==> config.mk <==
export PLATFORM = asap7
export DESIGN_NAME = cushion_ooo
export DESIGN_NICKNAME = d
export VERILOG_FILES = /design/src/rtl/cushion_pkg.sv /design/src/rtl/cushion_fifo.sv /design/src/rtl/cushion_ooo.sv
export SDC_FILE = /design/constraint.sdc
export NUM_CORES = 1
export LEC_CHECK = 0
export BUFFER_PORTS_ARGS = -buffer_cell BUFx2_ASAP7_75t_R
export CORE_UTILIZATION = 30
export CORNER = TC
export CTS_BUF_LIST = BUFx2_ASAP7_75t_R
export CTS_CLUSTER_DIAMETER = 15
export CTS_CLUSTER_SIZE = 25
export DETAILED_ROUTE_END_ITERATION = 8
export SLEW_MARGIN = 20
export SYNTH_ARGS = -nofsm -noshare
export SYNTH_HDL_FRONTEND = slang
export SYNTH_SLANG_ARGS = --single-unit
export TNS_END_PERCENT = 30
==> constraint.sdc <==
# times in ps, capacitances in fF
create_clock -name clk -period 1231 [get_ports clk]
set_input_delay 184.65 -clock clk [delete_from_list [all_inputs] [get_ports clk]]
set_output_delay 184.65 -clock clk [all_outputs]
set_load 1 [all_outputs]
==> src/rtl/cushion_pkg.sv <==
// Shared types and constants for the out-of-order commit cushion.
// Lane results travel through the lane FIFOs as lane_res_t.
package cushion_pkg;

  localparam int EXC_W          = 4;
  localparam int AUX_JMP_BIT    = 0;
  localparam int AUX_CHMODE_BIT = 1;

  typedef enum logic {
    ST_RUN  = 1'b0,
    ST_HALT = 1'b1
  } state_t;

  typedef struct packed {
    logic [31:0]      pc;
    logic             reg_w_en;
    logic [4:0]       rd;
    logic [31:0]      data;
    logic             exc_en;
    logic [EXC_W-1:0] exc_code;
  } lane_res_t;

  // Width of a lane index; never below 1 bit so a single lane still has a port.
  function automatic int lane_w(input int n);
    return (n <= 2) ? 1 : $clog2(n);
  endfunction

endpackage

==> src/rtl/cushion_fifo.sv <==
// Synchronous FIFO with flush and async active-low reset.
// Readies are pure "not full": a push into a full FIFO is dropped even if a pop happens.
module cushion_fifo #(
  parameter int W     = 8,
  parameter int DEPTH = 2
) (
  input  logic         clk,
  input  logic         rst_n,
  input  logic         flush,
  input  logic         push,
  input  logic [W-1:0] din,
  input  logic         pop,
  output logic [W-1:0] dout,
  output logic         full,
  output logic         empty
);

  localparam int AW = $clog2(DEPTH);

  logic [W-1:0]  mem [DEPTH];
  logic [AW-1:0] wr_ptr, rd_ptr;
  logic [AW:0]   cnt;
  logic          do_push, do_pop;

  assign full    = (cnt == (AW+1)'(DEPTH));
  assign empty   = (cnt == '0);
  assign do_push = push && !full;
  assign do_pop  = pop && !empty;
  assign dout    = mem[rd_ptr];

  always_ff @(posedge clk or negedge rst_n) begin
    if (!rst_n) begin
      wr_ptr <= '0;
      rd_ptr <= '0;
      cnt    <= '0;
    end else if (flush) begin
      wr_ptr <= '0;
      rd_ptr <= '0;
      cnt    <= '0;
    end else begin
      if (do_push) wr_ptr <= wr_ptr + 1'b1;
      if (do_pop)  rd_ptr <= rd_ptr + 1'b1;
      cnt <= cnt + (AW+1)'(do_push) - (AW+1)'(do_pop);
    end
  end

  // Storage needs no reset; occupancy is tracked by cnt alone.
  always_ff @(posedge clk) begin
    if (do_push && !flush) mem[wr_ptr] <= din;
  end

endmodule

==> src/rtl/cushion_ooo.sv <==
// Merges main and coprocessor lane results into one in-order commit stream,
// using a dispatch-order queue of lane indices to pick the next lane to drain.
module cushion_ooo
  import cushion_pkg::*;
#(
  parameter int COP_NUMS    = 1,
  parameter int LANE_DEPTH  = 2,
  parameter int ORDER_DEPTH = 8,
  parameter int AUX_W       = 128
) (
  input  logic                                    clk,
  input  logic                                    rst_n,
  input  logic                                    flush,
  input  logic                                    mmu_wait,
  input  logic                                    dispatch_en,
  input  logic [lane_w(COP_NUMS+1)-1:0]           dispatch_lane,
  output logic                                    dispatch_ready,
  input  logic [COP_NUMS:0]                       lane_valid,
  output logic [COP_NUMS:0]                       lane_ready,
  input  logic [COP_NUMS:0][31:0]                 lane_pc,
  input  logic [COP_NUMS:0]                       lane_reg_w_en,
  input  logic [COP_NUMS:0][4:0]                  lane_reg_w_rd,
  input  logic [COP_NUMS:0][31:0]                 lane_reg_w_data,
  input  logic [COP_NUMS:0]                       lane_exc_en,
  input  logic [COP_NUMS:0][EXC_W-1:0]            lane_exc_code,
  input  logic [AUX_W-1:0]                        main_aux,
  output logic                                    cushion_valid,
  output logic [31:0]                             cushion_pc,
  output logic                                    cushion_reg_w_en,
  output logic [4:0]                              cushion_reg_w_rd,
  output logic [31:0]                             cushion_reg_w_data,
  output logic [AUX_W-1:0]                        cushion_aux,
  output logic                                    cushion_exc_en,
  output logic [EXC_W-1:0]                        cushion_exc_code,
  output logic [31:0]                             cushion_exc_pc,
  output logic                                    err
);

  localparam int L     = COP_NUMS + 1;
  localparam int LW    = lane_w(L);
  localparam int RES_W = $bits(lane_res_t);

  logic                 ord_full, ord_empty;
  logic [LW-1:0]        ord_head;
  logic [L-1:0]         lane_full, lane_empty, lane_pop;
  lane_res_t [L-1:0]    lane_head;
  logic [AUX_W-1:0]     aux_head;
  state_t               state;
  lane_res_t            cur;
  logic                 head_ok, head_main, commit, trap;

  assign dispatch_ready = !ord_full;
  assign lane_ready     = ~lane_full;

  cushion_fifo #(.W(LW), .DEPTH(ORDER_DEPTH)) u_order (
    .clk, .rst_n, .flush,
    .push(dispatch_en), .din(dispatch_lane), .pop(commit),
    .dout(ord_head), .full(ord_full), .empty(ord_empty)
  );

  for (genvar k = 0; k < L; k++) begin : g_lane
    lane_res_t din;
    assign din = '{pc: lane_pc[k], reg_w_en: lane_reg_w_en[k], rd: lane_reg_w_rd[k],
                   data: lane_reg_w_data[k], exc_en: lane_exc_en[k],
                   exc_code: lane_exc_code[k]};
    if (k == 0) begin : g_main
      // The main lane carries the side-effect bundle alongside its result.
      logic [RES_W+AUX_W-1:0] dout;
      cushion_fifo #(.W(RES_W + AUX_W), .DEPTH(LANE_DEPTH)) u_fifo (
        .clk, .rst_n, .flush,
        .push(lane_valid[k]), .din({din, main_aux}), .pop(lane_pop[k]),
        .dout(dout), .full(lane_full[k]), .empty(lane_empty[k])
      );
      assign lane_head[k] = dout[AUX_W +: RES_W];
      assign aux_head     = dout[AUX_W-1:0];
    end else begin : g_cop
      cushion_fifo #(.W(RES_W), .DEPTH(LANE_DEPTH)) u_fifo (
        .clk, .rst_n, .flush,
        .push(lane_valid[k]), .din(din), .pop(lane_pop[k]),
        .dout(lane_head[k]), .full(lane_full[k]), .empty(lane_empty[k])
      );
    end
  end

  always_comb begin
    head_ok   = 1'b0;
    cur       = '0;
    lane_pop  = '0;
    head_main = (ord_head == '0);
    for (int k = 0; k < L; k++) begin
      if (ord_head == LW'(k)) begin
        head_ok = !lane_empty[k];
        cur     = lane_head[k];
      end
    end
    commit = (state == ST_RUN) && !mmu_wait && !flush && !ord_empty && head_ok;
    for (int k = 0; k < L; k++) lane_pop[k] = commit && (ord_head == LW'(k));
    trap = cur.exc_en || (head_main && (aux_head[AUX_JMP_BIT] || aux_head[AUX_CHMODE_BIT]));
  end

  // Commit FSM with registered outputs; MMU stall freezes everything but err.
  always_ff @(posedge clk or negedge rst_n) begin
    if (!rst_n) begin
      state              <= ST_RUN;
      err                <= 1'b0;
      cushion_valid      <= 1'b0;
      cushion_pc         <= '0;
      cushion_reg_w_en   <= 1'b0;
      cushion_reg_w_rd   <= '0;
      cushion_reg_w_data <= '0;
      cushion_aux        <= '0;
      cushion_exc_en     <= 1'b0;
      cushion_exc_code   <= '0;
      cushion_exc_pc     <= '0;
    end else begin
      if ((dispatch_en && ord_full) || (|(lane_valid & lane_full))) err <= 1'b1;
      if (flush) begin
        state              <= ST_RUN;
        cushion_valid      <= 1'b0;
        cushion_pc         <= '0;
        cushion_reg_w_en   <= 1'b0;
        cushion_reg_w_rd   <= '0;
        cushion_reg_w_data <= '0;
        cushion_aux        <= '0;
        cushion_exc_en     <= 1'b0;
        cushion_exc_code   <= '0;
        cushion_exc_pc     <= '0;
      end else if (!mmu_wait) begin
        cushion_valid      <= commit;
        cushion_pc         <= commit ? cur.pc : '0;
        cushion_reg_w_en   <= commit && cur.reg_w_en;
        cushion_reg_w_rd   <= commit ? cur.rd : '0;
        cushion_reg_w_data <= commit ? cur.data : '0;
        cushion_aux        <= (commit && head_main) ? aux_head : '0;
        cushion_exc_en     <= commit && cur.exc_en;
        cushion_exc_code   <= commit ? cur.exc_code : '0;
        cushion_exc_pc     <= (commit && cur.exc_en) ? cur.pc : '0;
        if (commit && trap) state <= ST_HALT;
      end
    end
  end

endmodule

Yosys cells after proc, flatten, opt, wreduce, memory -nomap -nowiden
Memory sizes are Yosys's and may differ from the RTL's. Cells that the tools add are included.

Register bits: 256. RAM bits: 564. Output and inout bits: 240. Word-level logic and storage cells: 136. Memories kept: 3.

Add/subtract/negate cells: 12. Eq/ne operators: 4. Multiplexer cells: 50. Bitwise gates (word level): 4. Reductions and logical operators: 43.

Memories: g_lane[0].g_main.u_fifo.mem (depth 2, bits a word 203, read ports 1, clocked after memory_dff 0, write ports 1, line cushion_fifo.sv:20) `logic [W-1:0] mem [DEPTH];`; g_lane[1].g_cop.u_fifo.mem (depth 2, bits a word 75, read ports 1, clocked after memory_dff 0, write ports 1, line cushion_fifo.sv:20); u_order.mem (depth 8, bits a word 1, read ports 1, clocked after memory_dff 0, write ports 1, line cushion_fifo.sv:20).

Operators by type and width (count): 128-bit 2-to-1 mux (3); 32-bit 2-to-1 mux (9); 75-bit 2-to-1 mux (1); 1-bit 2-to-1 mux (24); 1-bit logical AND (20); 4-bit 2-to-1 mux (4); 5-bit 2-to-1 mux (3); 2-bit nonzero test (7); 3-bit 2-to-1 mux (4); 1-bit logical NOT (8); 3-bit by 1-bit adder with 3-bit output (second input constant) (2); 1-bit adder (second input constant) (4); 2-bit by 1-bit adder with 2-bit output (2); 4-bit by 1-bit adder with 4-bit output (1); 2-bit equality test (second input constant) (2); 4-bit equality test (second input constant) (1); 2-bit logical NOT (2); 4-bit logical NOT (1); 2-bit 2-to-1 mux (2); 2-bit by 1-bit subtractor with 2-bit output (2); 4-bit by 1-bit subtractor with 4-bit output (1); 1-bit logical OR (3); 2-bit AND (1); 2-bit inequality test (second input constant) (1); 4 further kinds (5).

Depth between registers and ports, before layout
Gate-level depths: netlist of run 1.

Depth after elaboration: 9. Gate-level depth with buffers: 13. Mapped depth without buffers: 11.

Hierarchy
Synthesis of run 1 repeated with hierarchy kept, for this count alone.

Cell total of the unflattened synthesis: 3919. Area total of the unflattened synthesis: 540.991 µm².

Modules (own cells, without submodules): cushion_fifo (g_lane[0].g_main.u_fifo) (instances 1, cells an instance 2040, area each 266.216 µm², seq. area each 119.906 µm²); cushion_ooo (instances 1, cells an instance 976, area each 156.239 µm², seq. area each 90.221 µm²); cushion_fifo (g_lane[1].g_cop.u_fifo) (instances 1, cells an instance 776, area each 101.870 µm², seq. area each 45.256 µm²); cushion_fifo (u_order) (instances 1, cells an instance 127, area each 16.665 µm², seq. area each 6.124 µm²).

Worst setup path before layout of run 1
OpenSTA, ideal clock, no wires.

Path kind: input to register. Start point: in flush. End point: reg u_order.cnt[2]. Library setup time: 18.8 ps. Arrival time: 516.7 ps. Required time: 1212.2 ps. Slack: 695.6 ps. Stages on the path: 12. Path buffers: 2. Path through: BUFx3 > OR4x1 > INVx1 > OA31x2 > BUFx6f > AO21x1 > XOR2x2 > NOR2x1 > FAx1 > XNOR2x2 > XNOR2x2 > AND2x2.

Word-level cells in the longest chain between the ends: 7.

RTL lines: from (decl) (line cushion_ooo.sv:13) `input logic flush,`; 1-bit logical NOT (line cushion_ooo.sv:96) `commit = (state == ST_RUN) && !mmu_wait && !flush && !ord_empty && head_ok;`; 1-bit logical AND (3 in a row) (line cushion_ooo.sv:96); 1-bit logical AND (line cushion_fifo.sv:28) `assign do_pop = pop && !empty;`; 4-bit by 1-bit subtractor with 4-bit output (line cushion_fifo.sv:43) `cnt <= cnt + (AW+1)'(do_push) - (AW+1)'(do_pop);`; 4-bit 2-to-1 mux * (line cushion_fifo.sv:36) `end else if (flush) begin`; to (signal assigned) (line cushion_fifo.sv:43); to (decl) (line cushion_fifo.sv:22) `logic [AW:0] cnt;`.

Mark *: on every way between the ends. The rest lies on a longest branch, timed or not. A chain may end at the register's enable or synchronous reset.

Final worst setup path of run 1
Start point: reg u_order.rd_ptr[0]. End point: reg cushion_aux[112].

Word-level cells in the longest chain between the ends: 7.

RTL lines: from (decl) (line cushion_fifo.sv:21) `logic [AW-1:0] wr_ptr, rd_ptr;`; from (signal assigned) (line cushion_fifo.sv:42) `if (do_pop) rd_ptr <= rd_ptr + 1'b1;`; memory 8 x 1 bit *; 1-bit 2-to-1 mux (line cushion_ooo.sv:91) `if (ord_head == LW'(k)) begin`; 1-bit logical AND (line cushion_ooo.sv:96); 1-bit logical AND * (line cushion_ooo.sv:134) `cushion_aux <= (commit && head_main) ? aux_head : '0;`; 128-bit 2-to-1 mux * (line cushion_ooo.sv:134); 128-bit 2-to-1 mux * (line cushion_ooo.sv:128) `end else if (!mmu_wait) begin`; 128-bit 2-to-1 mux * (line cushion_ooo.sv:117) `if (flush) begin`; to (signal assigned) (line cushion_ooo.sv:134); to (decl) (line cushion_ooo.sv:32) `output logic [AUX_W-1:0] cushion_aux,`.

Mark *: on every way between the ends. The rest lies on a longest branch, timed or not. The select of a mux whose other input is x is not followed.

==> impl_metrics.ini, run 1 <==
[grt]
grt_pass1_wl_um = 17500
track_usage = 0.0764
grt_busiest_layer = M2
use_m2 = 0.188
grtUsagem3 = 0.143
grt-ovfl-total = 0
grt_pass1_vias = 28900
use_m4 = 0.0250
grt_max_degree = 151

[timing]
finalCriticalPeriod_ps = 610
whs_ps = 38.7
worst_pin_slew_ps = 290
setup_violations = 0
clock_skew_ps = 17.5
hold_viol_final = 0
fmax_mhz = 1640
grt_setup_unrepaired = false
finalCritPeriodShare = 0.495
slew_viol_final = 0
finalSetupTns_ps = 0
worst_slack_ps = 621
slew_headroom = 0.0951

[layout]
fin_area_um2 = 553
syn2layout_area_growth_pct = 11.0
layout-drive-gt1-share = 0.215
utilization = 0.335
nets = 4414
antenna_cells = 0

[cts]
postCtsHoldBufs = 0
clkLatencyLatePin_ps = 136
cts.reportedPaths.clkPinSlew_ps = 83
htreeDepth = 2
cts_buffer_depth = 3
cts_inserted_buffers = 40
postCtsResizedCells = 0
cts-root-buf = BUFx2
tritoncts = done
cts_setup_buffers = 0
clock_sinks = 820

[worst_setup_path]
path_max_fanout = 93
critical_path_arrival_ps = 723
critPathLaunch = u_order.rd_ptr[0]
setup.worst_path.end_class = flip-flop
rr_startpoint = u_order.rd_ptr[0]
critPathLaunchType = flip-flop
worst_ep_required_time_ps = 1344
criticalPathCategory = reg2reg

[routing]
wire_per_inst_um = 2.65
antenna_left = 0
drcViolationCount = 0
drtIter0Drc = 770
wl_um = 12000
viasPerCell = 7.14
vias = 32400
drtPass1Iterations = 6

[place]
place_area_um2 = 543
gp_congestion = 0.547
place_worst_setup_slack_ps = 544
port_buffers = 525
dp_hpwl_um = 7810

[yosys]
async_flop_share = 0.312
synth-simple-area-share = 0.184
synth_comb_area_leader = compound AO/OA/AOI/OAI gates
yosys_register_bits = 820
avgSynthCellArea_um2 = 0.142
ys_types = 36
synth_warnings = 1
synth_compound_area_frac = 0.217
yosys.area.top_type = DFFHQNx1
synth.yosys.seq_area_share = 0.525
synth-xor-area-share = 0.00547
synthTopCellsByArea = DFFHQNx1 (33%), DFFASRHQNx1 (19%), AO21x1 (10%)
synth_area_um2 = 498
syn_inst = 3513
yosys_most_used_dff = DFFHQNx1
yosys.area_share.adder = 0.000410
synth_top_area_share = 0.330

[floorplanning]
ioPinCount = 526
rows = 150
dieArea_um2 = 1830
start_util = 0.302
die_w_um = 42.7
core_area_um2 = 1650
die_h_um = 42.7

[flow_run]
cap_viol_max_count = 0

[min_path]
hold_class = in2async

[pwr]
p_per_area_nw_per_um2 = 4510
p_leak_nw = 420
peakVddDrop_mv = 1.13

[status]
status = finished clean
flip-flops by register name, indices dropped and copies added (netlist names), 3 cells and up:
register and count:
cushion_reg_w_data 32, u_order.mem 8, cushion_exc_pc 32, u_order.rd_ptr 3, u_order.wr_ptr 3, u_order.cnt 4
cushion_reg_w_rd 5, cushion_pc 32, cushion_aux 128, g_lane.g_cop.u_fifo.mem 150, g_lane.g_main.u_fifo.mem 406, cushion_exc_code 4
metal layers:
metal  wire, µm  vias to the layer above
M1            -                    12500
M2         5030                    17900
M3         5280                     1612
M4         1200                      343
M5          507                        0
M6            0                        0
M7            0                        -
power by group:
group          switching, W  leakage [nW]  internal [W]
clock              0.000245          5.60     0.0000578
combinational      0.000396           247      0.000432
sequential         0.000203           167       0.00116
worst paths after layout:
kind                       depth (start not counted)  slack, ps                                 to
setup reg to reg                                   8        621                   cushion_aux[112]
setup / recovery                                   8        621                   cushion_aux[112]
hold reg to reg                                    1         55                     cushion_pc[14]
hold / removal                                     1         39                   cushion_aux[105]
max in group asynchronous                          2        949                  cushion_exc_pc[4]
min in group clk                                   2         52  g_lane[1].g_cop.u_fifo.mem[0][59]
cell type report:
type	instances	area [µm²]
Multi-Input combinational cell	2113	202
Clock inverter	9	1.31
Fill cell	7593	1100
Sequential cell	820	262
Tap cell	376	11.0
Inverter	321	14.1
Clock buffer	64	4.67
Timing Repair Buffer	575	47.0
Tie cell	256	11.2
cells in the mapped netlist (all sizes together) (2+ instances only):
library cell	number
BUF	258
DFFASRHQN	256
DFFHQN	564
AO32	126
NOR2	568
OR3	9
OAI21	150
OA211	67
OR2	87
OR4	3
INV	321
AOI22	2
XNOR2	14
AO221	44
AO21	573
NAND2	331
AND4	8
AND2	23
OA21	48
OAI22	34
AND3	11
XOR2	3
AOI21	5
kinds of logic after synthesis:
group | after synthesis
buffers and inverters | 579
AO/OA/AOI/OAI | 1053
XOR/XNOR | 17
adder cells (fa/ha/maj) | 1
AND/OR/NAND/NOR | 1042
other | 1
flip-flops | 820
per-stage QoR:
step / cells / total power (W)
global placement: 4451 / 0.00221
finish: 4534 / 0.00250
detailed placement: 4451 / 0.00222
floorplan: 3768 / 0.00209
CTS: 4524 / 0.00251
global route: 4534 / 0.00260
cell usage in the layout, fill, tap and decap left out, types with 5 or more instances in the layout:
| cell type | n |
|---|---|
| OAI21x1 | 150 |
| INVx1 | 319 |
| AOI21x1 | 5 |
| DFFASRHQNx1 | 256 |
| AO221x1 | 44 |
| OR2x2 | 87 |
| AND2x2 | 22 |
| AO21x1 | 572 |
| NOR2x1 | 568 |
| NAND2x1 | 331 |
| XNOR2x2 | 14 |
| DFFHQNx1 | 564 |
| TIEHIx1 | 256 |
| OAI22x1 | 34 |
| INVx2 | 5 |
| BUFx2 | 588 |
| AND3x1 | 11 |
| OA21x2 | 48 |
| BUFx24 | 8 |
| OR3x1 | 9 |
| AO32x1 | 126 |
| BUFx6f | 13 |
| OA211x2 | 67 |
| BUFx3 | 24 |
| AND4x1 | 8 |
worst max-delay path, stage by stage (launching register included):
cell	delay [ps]
DFFASRHQNx1	103
INVx1	32
AOI21x1	22
AO22x1	36
OA31x2	34
BUFx3	76
AND2x4	98
BUFx6f	71
AO32x1	50
(Power assumes the default switching activity.)
==> inputs of run 2 (changes only) <==
==> constraint.sdc (replaced) <==
# times in ps, capacitances in fF
create_clock -name clk -period 520 [get_ports clk]
set_input_delay 78 -clock clk [delete_from_list [all_inputs] [get_ports clk]]
set_output_delay 78 -clock clk [all_outputs]
set_load 1 [all_outputs]
==> run 2 against run 1 <==
  * Global-route usage is 0.59 points higher
  * Largest power group unchanged
  * Critical endpoint is now u_order.cnt[2]
  * Fmax is 31% higher
  * Critical path type unchanged
  * Combinational power grew to 3.0 times the previous value
  * Sequential cell count stayed put
==> impl_metrics.ini, run 2 (synthesized netlist as in run 1, its figures left out) <==
[timing]
fmax_mhz = 2160
finalCriticalPeriod_ps = 464
slew_headroom = 0.216
finalCritPeriodShare = 0.892
slew_viol_final = 0
finalSetupTns_ps = 0
worst_slack_ps = 56.1
worst_pin_slew_ps = 251
grt_setup_unrepaired = false
setup_violations = 0
clock_skew_ps = 18.4
hold_viol_final = 0

[cts]
cts_inserted_buffers = 40
tritoncts = done
clock_sinks = 820
cts_setup_buffers = 0
clkLatencyLatePin_ps = 142
cts.reportedPaths.clkPinSlew_ps = 81
htreeDepth = 2
cts_buffer_depth = 3
cts-root-buf = BUFx2

[layout]
final_common_cell = BUFx2
multi_input_area_um2 = 202
fillers = 7598
register_area_um2 = 262
nets = 6156
largest_register_ffs = 406
mostFrequentLayoutCells = BUFx2 (2295), AO21x1 (572), NOR2x1 (568), DFFHQNx1 (564), NAND2x1 (331)
utilization = 0.412
syn2layout_area_growth_pct = 36.4
layout-drive-gt1-share = 0.447
top_register = g_lane.g_main.u_fifo.mem
antenna_cells = 0
largestRegisters = g_lane.g_main.u_fifo.mem (406), g_lane.g_cop.u_fifo.mem (150), cushion_aux (128)

[routing]
drtPass1Iterations = 4
drtIter0Drc = 925
drcViolationCount = 0
vias = 41200
antenna_left = 0
viasPerCell = 6.57
wl_um = 13600
wire_per_inst_um = 2.17

[place]
gp_congestion = 0.545
place_worst_setup_slack_ps = 74.2
port_buffers = 525
dp_hpwl_um = 8410

[worst_setup_path]
rr_startpoint = u_order.rd_ptr[2]
worstRegToRegCells = 11
critPathLaunchType = flip-flop
r2r_setup_slack_ps = 56
critical_path.cell_chain = AND2x2 > OA211x2 > OR2x2 > OA31x2 > AO21x1 > XOR2x2 > NOR2x1 > FAx1 > XNOR2x2 > XNOR2x2 > AND2x2
setup.worst_path.end_class = flip-flop
critical_path_arrival_ps = 585
r2r_end = u_order.cnt[2]
path_max_fanout = 6
slowest_delay_ps = 94
criticalPathCategory = reg2reg
worst_ep_required_time_ps = 641
slowest_stage = DFFASRHQNx1

[floorplanning]
start_util = 0.302
ioPinCount = 526
dieArea_um2 = 1830
die_h_um = 42.7
core_area_um2 = 1650
rows = 150
die_w_um = 42.7

[min_path]
hold_class = in2reg
hold_start = main_aux[126]
holdPathEnd = g_lane[0].g_main.u_fifo.mem[1][126]
min_path_cells = 6

[grt]
grt_max_degree = 73
grt_pass1_vias = 34100
grt-ovfl-total = 0
track_usage = 0.0823
grt_pass1_wl_um = 19200

[pwr]
peakVddDrop_mv = 3.26
clkPwrFrac = 0.113
p_per_area_nw_per_um2 = 9480
internal-power_w = 0.00428
p_leak_nw = 538
comb_power_share = 0.384
power_switching_w = 0.00217
total_power_w = 0.00644
pwr-share-seq = 0.503
p_sw_frac = 0.336

[status]
status = finished clean

[flow_run]
cap_viol_max_count = 0
-- run 2: cell types whose count changed in the layout (fill, tap and decap cells not counted) --
cell	previous run	this run
INVx8	0	1
CKINVDCx10	0	1
INVx2	5	2
BUFx6f	13	22
BUFx2	588	2295
INVx5	1	0
CKINVDCx8	1	0
CKINVDCx12	1	0
BUFx12f	2	1
BUFx24	8	0
BUFx3	24	54
CKINVDCx6p67	0	1
INVx6	0	1
BUFx10	3	10
-- run 2: per-layer routing --
layer | part of all wire | wire, µm | vias up | track usage
M7 | 0 | 0 | - | 0
M3 | 0.47 | 6430 | 2462 | 0.161
M5 | 0.031 | 420 | 4 | 0.0169
M4 | 0.11 | 1470 | 382 | 0.0264
M6 | 0.00029 | 4 | 2 | 0.000170
M1 | - | - | 16000 | -
M2 | 0.39 | 5310 | 22400 | 0.199
-- run 2: layout make-up --
type / count / area share
clock inverters: 7 / 0.00191
multi-input cells: 2113 / 0.298
well taps: 376 / 0.0161
clock buffers: 66 / 0.00708
inverters: 321 / 0.0208
tie cells: 256 / 0.0165
flip-flops and latches: 820 / 0.385
repair buffers: 2317 / 0.255
-- run 2: worst max-delay path by stage --
stage                       from              to  slack (ps)
3_5_place_dp   u_order.rd_ptr[2]  u_order.cnt[2]          74
4_1_cts        u_order.rd_ptr[2]  u_order.cnt[2]          56
2_1_floorplan  u_order.rd_ptr[2]  u_order.cnt[2]          75
3_3_place_gp   u_order.rd_ptr[0]  u_order.cnt[2]          76
6_report       u_order.rd_ptr[2]  u_order.cnt[2]          56
5_1_grt        u_order.rd_ptr[2]  u_order.cnt[2]          47
-- run 2: repair_timing --
item / 4_1_cts / 5_1_grt
gates resized for setup: 0 / 0
hold buffers: 915 / 790
hold endpoints to repair: 855 / 361
endpoints found under the setup margin: 0 / 0
-- run 2: worst max-delay path, delay by kind of cell, from the launching register on --
kind	cells	cell delay, ps
fa+ha+maj	1	31
flops	1	94
compound gates	3	109
simple gates	4	96
xor+xnor	3	116
-- run 2: per-stage QoR --
stage	instance area, µm²	instances	hold slack (ps)
6_report	679	6276	26.2
3_3_place_gp	548	4496	57.2
4_1_cts	621	5484	-70.4
5_1_grt	679	6276	0.294
2_1_floorplan	509	3768	54.8
3_5_place_dp	548	4496	57.1
-- run 2: power groups by stage --
| stage | sequential, W | clock [W] | combinational, W |
|---|---|---|---|
| after floorplan | 0.00326 | 0 | 0.00168 |
| after global placement | 0.00331 | 0 | 0.00198 |
| after detailed placement | 0.00331 | 0 | 0.00198 |
| after CTS | 0.00323 | 0.000744 | 0.00226 |
| after global routing | 0.00328 | 0.000794 | 0.00260 |
| final | 0.00324 | 0.000731 | 0.00247 |
==> inputs of run 3 (changes only) <==
--- a/config.mk
+++ b/config.mk
@@ -12,6 +12,7 @@
 export CTS_CLUSTER_DIAMETER = 15
 export CTS_CLUSTER_SIZE = 25
 export DETAILED_ROUTE_END_ITERATION = 8
+export RECOVER_POWER = 100
 export SLEW_MARGIN = 20
 export SYNTH_ARGS = -nofsm -noshare
 export SYNTH_HDL_FRONTEND = slang
==> run 3 against run 2 <==
  * The run now ends with max-slew violations unresolved
  * Total power decreased by 0.19%
  * First-iteration DRC count decreased by 0.54%
  * Hold slack got worse by 0.16 ps
  * Clock skew decreased by 0.15 ps
  * Clock power about the same
  * Worst setup slack got worse by 19 ps
  * Via count about the same
  * Combinational power about the same
  * Non-clock buffer count unchanged
  * Sequential power about the same
  * Critical endpoint is now g_lane[1].g_cop.u_fifo.mem[0][15]
==> impl_metrics.ini, run 3 (synthesized netlist as in run 1, its figures left out) <==
[status]
status = complete, but fails checks
violations = max-slew violations

[floorplanning]
start_util = 0.302
dieArea_um2 = 1830
core_area_um2 = 1650
rows = 150
ioPinCount = 526
die_h_um = 42.7
die_w_um = 42.7

[timing]
hold_viol_final = 0
slew_headroom = -0.223
finalSetupTns_ps = 0
worst_pin_slew_ps = 391
grt_setup_unrepaired = false
slew_viol_final = 125
fmax_mhz = 2070
setup_violations = 0
finalCritPeriodShare = 0.929
finalCriticalPeriod_ps = 483
clock_skew_ps = 18.2

[cts]
tritoncts = done
clock_sinks = 820
htreeDepth = 2
clkLatencyLatePin_ps = 141
cts_buffer_depth = 3
cts.reportedPaths.clkPinSlew_ps = 81
cts_inserted_buffers = 40
cts-root-buf = BUFx2

[routing]
wl_um = 13600
drtPass1Iterations = 4
viasPerCell = 6.57
wire_per_inst_um = 2.17
drtIter0Drc = 920
drcViolationCount = 0
antenna_left = 0
vias = 41200

[place]
place_area_um2 = 548
port_buffers = 525
place_inst = 4496
dp_hpwl_um = 8410
gp_congestion = 0.545

[grt]
grt_pass1_wl_um = 19200
grt_pass1_vias = 34100
track_usage = 0.0823
grt-ovfl-total = 0
grt_max_degree = 73

[worst_setup_path]
worst_ep_required_time_ps = 666
criticalPathCategory = reg2reg
critPathLaunchType = flip-flop
setup.worst_path.end_class = flip-flop
critical_path_arrival_ps = 629
path_max_fanout = 72

[layout]
antenna_cells = 0
largestRegisters = g_lane.g_main.u_fifo.mem (406), g_lane.g_cop.u_fifo.mem (150), cushion_aux (128)
nets = 6156
fin_cells = 6276
fin_area_um2 = 676
final_common_cell = BUFx2
syn2layout_area_growth_pct = 35.8
layout-drive-gt1-share = 0.447
fillers = 7650
largest_register_ffs = 406
top_register = g_lane.g_main.u_fifo.mem
mostFrequentLayoutCells = BUFx2 (2349), AO21x1 (573), NOR2x1 (568), DFFHQNx1 (564), NAND2x1 (331)

[min_path]
hold_class = in2reg

[pwr]
peakVddDrop_mv = 3.22
p_per_area_nw_per_um2 = 9500
p_leak_nw = 530

[flow_run]
cap_viol_max_count = 0
run 3: stage by stage:
step	power [W]	setup slack [ps]	hold slack, ps	utilization
after global routing	0.00666	24.8	-0.672	0.410
after global placement	0.00529	75.8	57.2	0.333
after CTS	0.00623	56.2	-70.4	0.377
after detailed placement	0.00529	74.2	57.1	0.333
final	0.00643	36.7	26.0	0.410
after floorplan	0.00494	75.2	54.8	-
run 3: cell type report:
type                            instances  area, µm²  share of cell area
Timing Repair Buffer                 2317        170               0.252
Clock buffer                           66       4.81             0.00711
Sequential cell                       820        262               0.387
Multi-Input combinational cell       2113        202               0.299
Tap cell                              376       11.0              0.0162
Clock inverter                          7       1.30             0.00192
Inverter                              321       14.1              0.0209
Tie cell                              256       11.2              0.0166
run 3: what timing repair did:
action                    4_1_cts  5_1_grt
hold endpoints to repair      855      361
resized for setup               0        0
hold buffers                  915      790
setup buffers                   0        0
run 3: report_power, final:
group          internal (W)  switching, W
clock              0.000141      0.000588
combinational       0.00137       0.00109
sequential          0.00275      0.000485
run 3: path summary, 6_finish.rpt:
kind	startpoint	end	slack [ps]	cells after the start
max	g_lane[1].g_cop.u_fifo.cnt[1]	g_lane[1].g_cop.u_fifo.mem[0][15]	37	7
min	main_aux[126]	g_lane[0].g_main.u_fifo.mem[1][126]	26	6
max reg2reg	g_lane[1].g_cop.u_fifo.cnt[1]	g_lane[1].g_cop.u_fifo.mem[0][15]	37	7
min reg2reg	g_lane[0].g_main.u_fifo.mem[1][30]	cushion_aux[30]	54	2
max in group asynchronous	rst_n	cushion_pc[8]	280	9
min in group asynchronous	rst_n	cushion_aux[105]	27	7
run 3: metal layers:
layer	up-vias	GRT usage	wire length (µm)
M1	16000	-	-
M2	22400	0.199	5310
M3	2484	0.161	6460
M4	379	0.0264	1460
M5	4	0.0169	421
M6	2	0.000170	3
M7	-	0	0
run 3: worst max-delay path, stage by stage (launching register included):
cell and delay [ps]:
DFFASRHQNx1 94, INVx1 30, NAND2x1 28, AND4x1 39, BUFx2 145, NOR2x1 47, AO21x1 33, BUFx2 21
